## src/rtl/reg_file_mp.sv

```systemverilog
// Multi-port register file: two prioritised write ports, optional write-to-read bypass,
// per-register pending-load scoreboard and a protected, fetch-refreshed PC register.
module reg_file_mp #(
  parameter int unsigned N        = 32,
  parameter int unsigned NUM_REGS = 16,
  parameter int unsigned AW       = $clog2(NUM_REGS),
  parameter int unsigned NUM_READ = 3,
  parameter int unsigned PC_IDX   = NUM_REGS - 1,
  parameter bit          BYPASS   = 1'b1
) (
  input  logic                   clk,
  input  logic                   rst_n_i,
  input  logic [NUM_READ*AW-1:0] raddr_i,
  output logic [NUM_READ*N-1:0]  rdata_o,
  output logic [NUM_READ-1:0]    rbusy_o,
  input  logic                   we0_i,
  input  logic [AW-1:0]          waddr0_i,
  input  logic [N-1:0]           wdata0_i,
  input  logic                   we1_i,
  input  logic [AW-1:0]          waddr1_i,
  input  logic [N-1:0]           wdata1_i,
  input  logic                   reserve_i,
  input  logic [AW-1:0]          reserve_addr_i,
  input  logic [N-1:0]           pc_i,
  output logic                   pc_err_o
);

  localparam logic [AW-1:0] PcAddr = AW'(PC_IDX);

  logic [N-1:0]        regs_q [NUM_REGS];
  logic [N-1:0]        regs_d [NUM_REGS];
  logic [NUM_REGS-1:0] pend_q, pend_d;
  logic                pc_err_q, pc_err_d;

  logic wr0_pc, wr1_pc, rsv_pc;

  assign wr0_pc = we0_i && (waddr0_i == PcAddr);
  assign wr1_pc = we1_i && (waddr1_i == PcAddr);
  assign rsv_pc = reserve_i && (reserve_addr_i == PcAddr);

  always_comb begin
    regs_d   = regs_q;
    pend_d   = pend_q;
    pc_err_d = pc_err_q | wr0_pc | wr1_pc | rsv_pc;
    if (we0_i && !wr0_pc) regs_d[waddr0_i] = wdata0_i;
    // Port 1 is applied after port 0 so it wins a same-address collision.
    if (we1_i && !wr1_pc) begin
      regs_d[waddr1_i] = wdata1_i;
      pend_d[waddr1_i] = 1'b0;
    end
    // A new reservation overrides a same-cycle load return.
    if (reserve_i && !rsv_pc) pend_d[reserve_addr_i] = 1'b1;
    regs_d[PcAddr] = pc_i;
  end

  always_ff @(posedge clk or negedge rst_n_i) begin
    if (!rst_n_i) begin
      for (int i = 0; i < int'(NUM_REGS); i++) regs_q[i] <= '0;
      pend_q   <= '0;
      pc_err_q <= 1'b0;
    end else begin
      regs_q   <= regs_d;
      pend_q   <= pend_d;
      pc_err_q <= pc_err_d;
    end
  end

  assign pc_err_o = pc_err_q;

  for (genvar k = 0; k < int'(NUM_READ); k++) begin : g_rd
    logic [AW-1:0] ra;
    logic [N-1:0]  rd;
    logic          rb;

    assign ra = raddr_i[k*AW +: AW];

    always_comb begin
      rd = regs_q[ra];
      rb = pend_q[ra];
      if (BYPASS && (ra != PcAddr)) begin
        if (we0_i && (waddr0_i == ra)) rd = wdata0_i;
        if (we1_i && (waddr1_i == ra)) begin
          rd = wdata1_i;
          rb = 1'b0;
        end
      end
      if (ra == PcAddr) rb = 1'b0;
    end

    assign rdata_o[k*N +: N] = rd;
    assign rbusy_o[k]        = rb;
  end

endmodule

```

## config.mk

```make
export PLATFORM = ihp-sg13g2
export DESIGN_NAME = reg_file_mp
export DESIGN_NICKNAME = d
export VERILOG_FILES = /design/src/rtl/reg_file_mp.sv
export SDC_FILE = /design/constraint.sdc
export NUM_CORES = 2
export LEC_CHECK = 0
export BUFFER_PORTS_ARGS = -buffer_cell sg13g2_buf_2
export CELL_PAD_IN_SITES_DETAIL_PLACEMENT = 0
export CELL_PAD_IN_SITES_GLOBAL_PLACEMENT = 1
export CORE_MARGIN = 20
export CORE_UTILIZATION = 46
export CTS_BUF_LIST = sg13g2_buf_16
export DETAILED_ROUTE_END_ITERATION = 8
export PLACE_DENSITY_LB_ADDON = 0.05
export SLEW_MARGIN = 20
export SYNTH_ARGS = -nofsm -noshare
export SYNTH_HDL_FRONTEND = slang
export SYNTH_SLANG_ARGS = --single-unit
```

## constraint.sdc

```tcl
create_clock -name clk -period 1.6 [get_ports clk]
set_clock_uncertainty 0.15 [all_clocks]
set_input_delay 0.32 -clock clk [delete_from_list [all_inputs] [get_ports clk]]
set_output_delay 0.32 -clock clk [all_outputs]
set_load 0.01 [all_outputs]
```

Word-level counts from Yosys, hierarchy flattened
Index checks and enable logic that the tools add are counted.
Widths: inputs -> output; s select.
{"block": "word_totals", "inputBits": 125, "wordCells": 124, "regBits": 529}
{"block": "op_classes", "bitwise_logic": 11, "mux": 47, "eq_ne": 15, "n_reduce_logical": 19, "magnitude_cmp": 14}
{"cell": "$bwmux 512", "n": 2}
{"cell": "$mux 512", "n": 2}
{"cell": "$mux 32", "n": 17}
{"cell": "$bmux 32 s4", "n": 3}
{"cell": "$demux 32 s4", "n": 2}
{"cell": "$mux 16", "n": 2}
{"cell": "$ge 5x5->1 const B", "n": 5}
{"cell": "$lt 4x5->1 const B", "n": 5}
{"cell": "$not 4->5", "n": 5}
{"cell": "$eq 4x4->1", "n": 6}
{"cell": "$eq 4x4->1 const B", "n": 6}
{"cell": "$and 16x16->16", "n": 1}
{"cell": "$logic_and 1x1->1", "n": 16}
{"cell": "$not 16->16", "n": 1}
{"cell": "$or 16x16->16", "n": 1}
{"cell": "$mux 1", "n": 14}
{"cell": "$bmux 1 s4", "n": 3}
{"cell": "$ne 4x4->1 const B", "n": 3}
{"cell": "$lt 5x1->1 const B", "n": 2}
{"cell": "$demux 1 s4", "n": 2}
{"cell": "$ge 4x1->1 const B", "n": 2}
{"cell": "$logic_not 1->1", "n": 3}
{"cell": "$or 1x1->1", "n": 3}

Depth between registers and ports, before layout
{"block": "logic_depth", "word_depth": 9, "mapped_depth": 10, "ltp_nobuf": 5}

Worst setup path after synthesis
Ideal clock, no wire load.
{"block": "synth_path", "path_type": "input-to-output", "startpoint": "in raddr_i[9]", "endpoint": "out rdata_o[68]", "t_arrival_ps": 1356, "cell_stages": 8, "slack_ps": -226, "required_ps": 1130, "path_cell_list": "buf_4 > inv_1 > buf_2 > buf_2 > mux4_1 > mux2_1 > o21ai_1 > nand3_1"}
{"block": "synth_via", "elab_chain_len": 7}
{"item": "start, declared", "line": "13", "rtl": "input logic [NUM_READ*AW-1:0] raddr_i,"}
{"item": "$not 4->5 (not written as such)", "line": "78", "rtl": "rd = regs_q[ra];"}
{"item": "$bmux 32 s4", "line": "78"}
{"item": "$mux 32 (not written as such) (2 in series)", "line": "78"}
{"item": "$mux 32", "line": "81", "rtl": "if (we0_i && (waddr0_i == ra)) rd = wdata0_i;"}
{"item": "$mux 32", "line": "82", "rtl": "if (we1_i && (waddr1_i == ra)) begin"}
{"item": "$mux 32 *", "line": "80", "rtl": "if (BYPASS && (ra != PcAddr)) begin"}
{"item": "end, declared", "line": "14", "rtl": "output logic [NUM_READ*N-1:0] rdata_o,"}
Every way passes the cells marked *; elsewhere a longest branch is shown, timed or not. The select of a mux whose other input is x is not followed.

Worst setup path in the final report
{"block": "layout_path", "startpoint": "in raddr_i[0]", "endpoint": "out rdata_o[3]"}
Same word-level chain as after synthesis.

==> results.tsv <==
stage	metric	value	unit
status	outcome	finished, violations left	
status	violated checks	fanout limit, setup timing	
timing	Hold Violations, Final	0	
timing	max-fanout violation count	1	
place	GP Congestion	0.574	
global_route	global-route usage over all layers	16.2	%
min_path	worst hold path type	in -> reg	
setup_path	r2r startpoint	regs_q[383]	
floorplan	Die Ht	437	um
min_path	WHS Endpoint	regs_q[65]	
setup_path	flop2flop setup slack	0.72	ns
setup_path	CP delay by family, top	buffers and inverters	
global_route	first-pass GRT wire length	337000	um
setup_path	Worst Path Buf+Inv	5	
logic_synthesis	synthesized area	72500	um^2
setup_path	Reg2Reg Depth	5	
floorplan	core box area	156000	um^2
cells_and_area	Multi-input gate area	40900	um^2
clock_tree	Longest Clk Path Bufs	3	
cells_and_area	fin nets	5504	
cells_and_area	fraction of layout instances using a drive strength above 1	24.9	%
floorplan	Site Rows	104	
power_and_ir_drop	Peak VDD IR	11.5	mV
setup_path	CP max stage delay	0.23	ns
logic_synthesis	Most used DFF post-synth	dfrbpq_1	
logic_synthesis	Synth Area per Inst	17.0	um^2
cells_and_area	final std cells w/o fill	5392	
timing	RSZ-0062 raised after global routing	true	
global_route	initial antenna violation count	4	
logic_synthesis	yosys warns	1	
routing	DRC	0	
floorplan	Initial Util	46.5	%
timing	fmax	466	MHz
floorplan	Tap Count	0	
global_route	grt ovf	0	
cells_and_area	fill count	7567	
timing	slew margin rel.	85.0	%
clock_tree	clock-pin slew on the worst setup and hold paths	0.03	ns
clock_tree	Clk Latency, worst-skew pair	0.34	ns
setup_path	Req. time, crit path	1.13	ns
min_path	Hold Path Stages	3	
power_and_ir_drop	Comb pwr share	25.7	%
cells_and_area	commonest non-fill, non-tap cells in the layout	o21ai_1 (543), nand2_1 (522), buf_1 (491), nor2b_1 (486), a21oi_1 (478)	
power_and_ir_drop	NetSw	12.1	mW
global_route	largest net degree at the start of global routing	17	
setup_path	CP Capture Type	output port	
logic_synthesis	syn nets	4384	
clock_tree	CTS tree	built	
setup_path	crit path DAT	1.68	ns
setup_path	Crit-path slowest cell	a221oi_1	
timing	max-slew violations	0	
power_and_ir_drop	Switching Fraction	24.2	%
job	Max-cap violations	0	
cells_and_area	Layout area overhead	35.6	%
setup_path	critical path cell sequence	buf_16, buf_16, xor2_1, nor3_2, a22oi_1, or2_2, buf_8, a221oi_1, buf_2, buf_8	
timing	Final WS setup	-0.548	ns
logic_synthesis	area leader, netlist	dfrbpq_1	
place	placed insts	5159	
power_and_ir_drop	Clock power frac	26.9	%
logic_synthesis	synth unique cells	32	
min_path	HP Start	wdata1_i[1]	
power_and_ir_drop	cell-internal power	37.7	mW
timing	WHS	0.0868	ns
clock_tree	clk sinks	528	
routing	TritonRoute pass-1 iters	5	
routing	Post-Route WL	246000	um
cells_and_area	Register Area	26000	um^2
floorplan	Die W	437	um
setup_path	Max FO, Critical Path	6	
logic_synthesis	Synth Instances	4259	
setup_path	Startpoint Class	primary input	
routing	Post-DRT Antenna Nets	0	
power_and_ir_drop	sequential share of power	47.4	%
global_route	vias in the first global route	37500	
routing	Vias/cell	7.27	
logic_synthesis	FF+latch count, synth	528	
timing	Final setup viols	99	
timing	Slew @ Worst Pin	0.377	ns
logic_synthesis	sequential area share after synthesis	35.7	%
power_and_ir_drop	Power Dens Cells	507	nW/um^2
setup_path	Crit Path Category	in -> out	
logic_synthesis	Synth area leaders	dfrbpq_1 (36%), mux4_1 (19%), o21ai_1 (6.8%)	
place	dpl hpwl	197000	um
routing	Routed wire per std cell	45.7	um
place	I/O Buffers	224	
floorplan	Die ar.	191000	um^2
cells_and_area	commonest non-fill, non-tap cell in the layout	o21ai_1	
clock_tree	H-tree levels	4	
timing	fin crit share	134	%
logic_synthesis	post-synth top area share	35.7	%
clock_tree	TritonCTS Buffers	83	
timing	Min Clock Period, post-route	2.15	ns
power_and_ir_drop	leakage	4630	nW
routing	vias	39200	
setup_path	Reg2Reg Capture Point	regs_q[383]	
routing	DR iter-0 viols	3142	
floorplan	Top-Level Pins	225	
clock_tree	Root Buffer Master	buf_16	
synth_stat cells (3+ instances only):
cell type	number
nand3b_1	3
xnor2_1	8
a22oi_1	113
nand4_1	3
nor2b_1	490
nor2_1	75
a21oi_1	481
o21ai_1	543
a221oi_1	50
nand3_1	88
inv_1	35
or2_1	4
mux4_1	355
xor2_1	15
mux2_1	267
nand2b_1	13
buf_8	14
buf_4	125
nand2_1	531
buf_1	214
nor3_2	6
dfrbpq_1	528
and3_2	5
and2_1	61
nor3_1	11
buf_2	213
through the flow:
stage	setup slack [ns]	setup TNS (ns)	utilization (%)	cell area, um^2	power, mW
floorplan	-0.160	-6.87	-	74000	30.4
global placement	-0.715	-114.76	56.3	87800	35.0
detailed placement	-1.16	-124.88	56.4	87800	35.2
CTS	-0.575	-41.20	61.9	96500	49.2
global route	-0.622	-46.60	63.0	98300	51.2
finish	-0.548	-39.63	63.0	98300	49.8
metal layers:
metal   GRT usage, %  wire (um)  vias up
Metal4         0.802      13900       38
Metal2          37.8     118000    19200
Metal3          27.1     113000     1574
Metal5         0.112        808        -
Metal1             -          -    18400
kinds of logic after synthesis:
kind of cell	Yosys count	share of synthesized area (%)
flops	528	35.7
xor+xnor	23	0.461
compound gates	1189	15.6
simple gates	1295	14.8
buf+inv	602	8.10
mux	622	25.4
flip-flops by register name, summed over array words and instances, names as in the netlist:
register / count
pend_q: 15
pc_err_o: 1
regs_q: 512
final cells by class:
cell class              instances  share of cell area [%]
repair buffers               1602                    27.2
clock buffers                  97                    4.48
multi-input cells            3129                    41.7
inverters                      35                   0.212
flip-flops and latches        528                    26.5
diodes                          1                 0.00554
timing repair:
action,in CTS,in global routing
endpoints found under the setup margin,99,99
gates resized for setup,355,223
endpoints found under the hold margin,37,4
pin swaps,107,110
setup buffers,102,43
hold buffers,34,3
power by group through the flow:
stage | sequential, mW | clock (mW) | combinational [mW]
floorplan | 22.7 | 0 | 7.68
global placement | 23.5 | 0 | 11.5
detailed placement | 23.5 | 0 | 11.7
CTS | 23.5 | 13.3 | 12.4
global route | 23.8 | 13.9 | 13.5
finish | 23.6 | 13.4 | 12.8
tightest hold or removal path, delay by kind of cell:
family | cells | cell delay [ns]
AOI/OAI and AO/OA | 1 | 0.04
buffers and inverters | 1 | 0.12
and+or+nand+nor | 1 | 0.06
how the worst max path moves through the flow:
| stage | from | end | slack [ns] | cells after the start |
|---|---|---|---|---|
| final | raddr_i[0] | rdata_o[3] | -0.55 | 10 |
| after global routing | regs_q[0] | rdata_o[64] | -0.62 | 6 |
| after CTS | raddr_i[1] | rdata_o[1] | -0.58 | 10 |
| after detailed placement | raddr_i[8] | rdata_o[77] | -1.16 | 13 |
| after global placement | raddr_i[1] | rdata_o[1] | -0.71 | 10 |
| after floorplan | raddr_i[2] | rdata_o[13] | -0.16 | 9 |
Note: power is estimated with default switching activity, not from simulation.
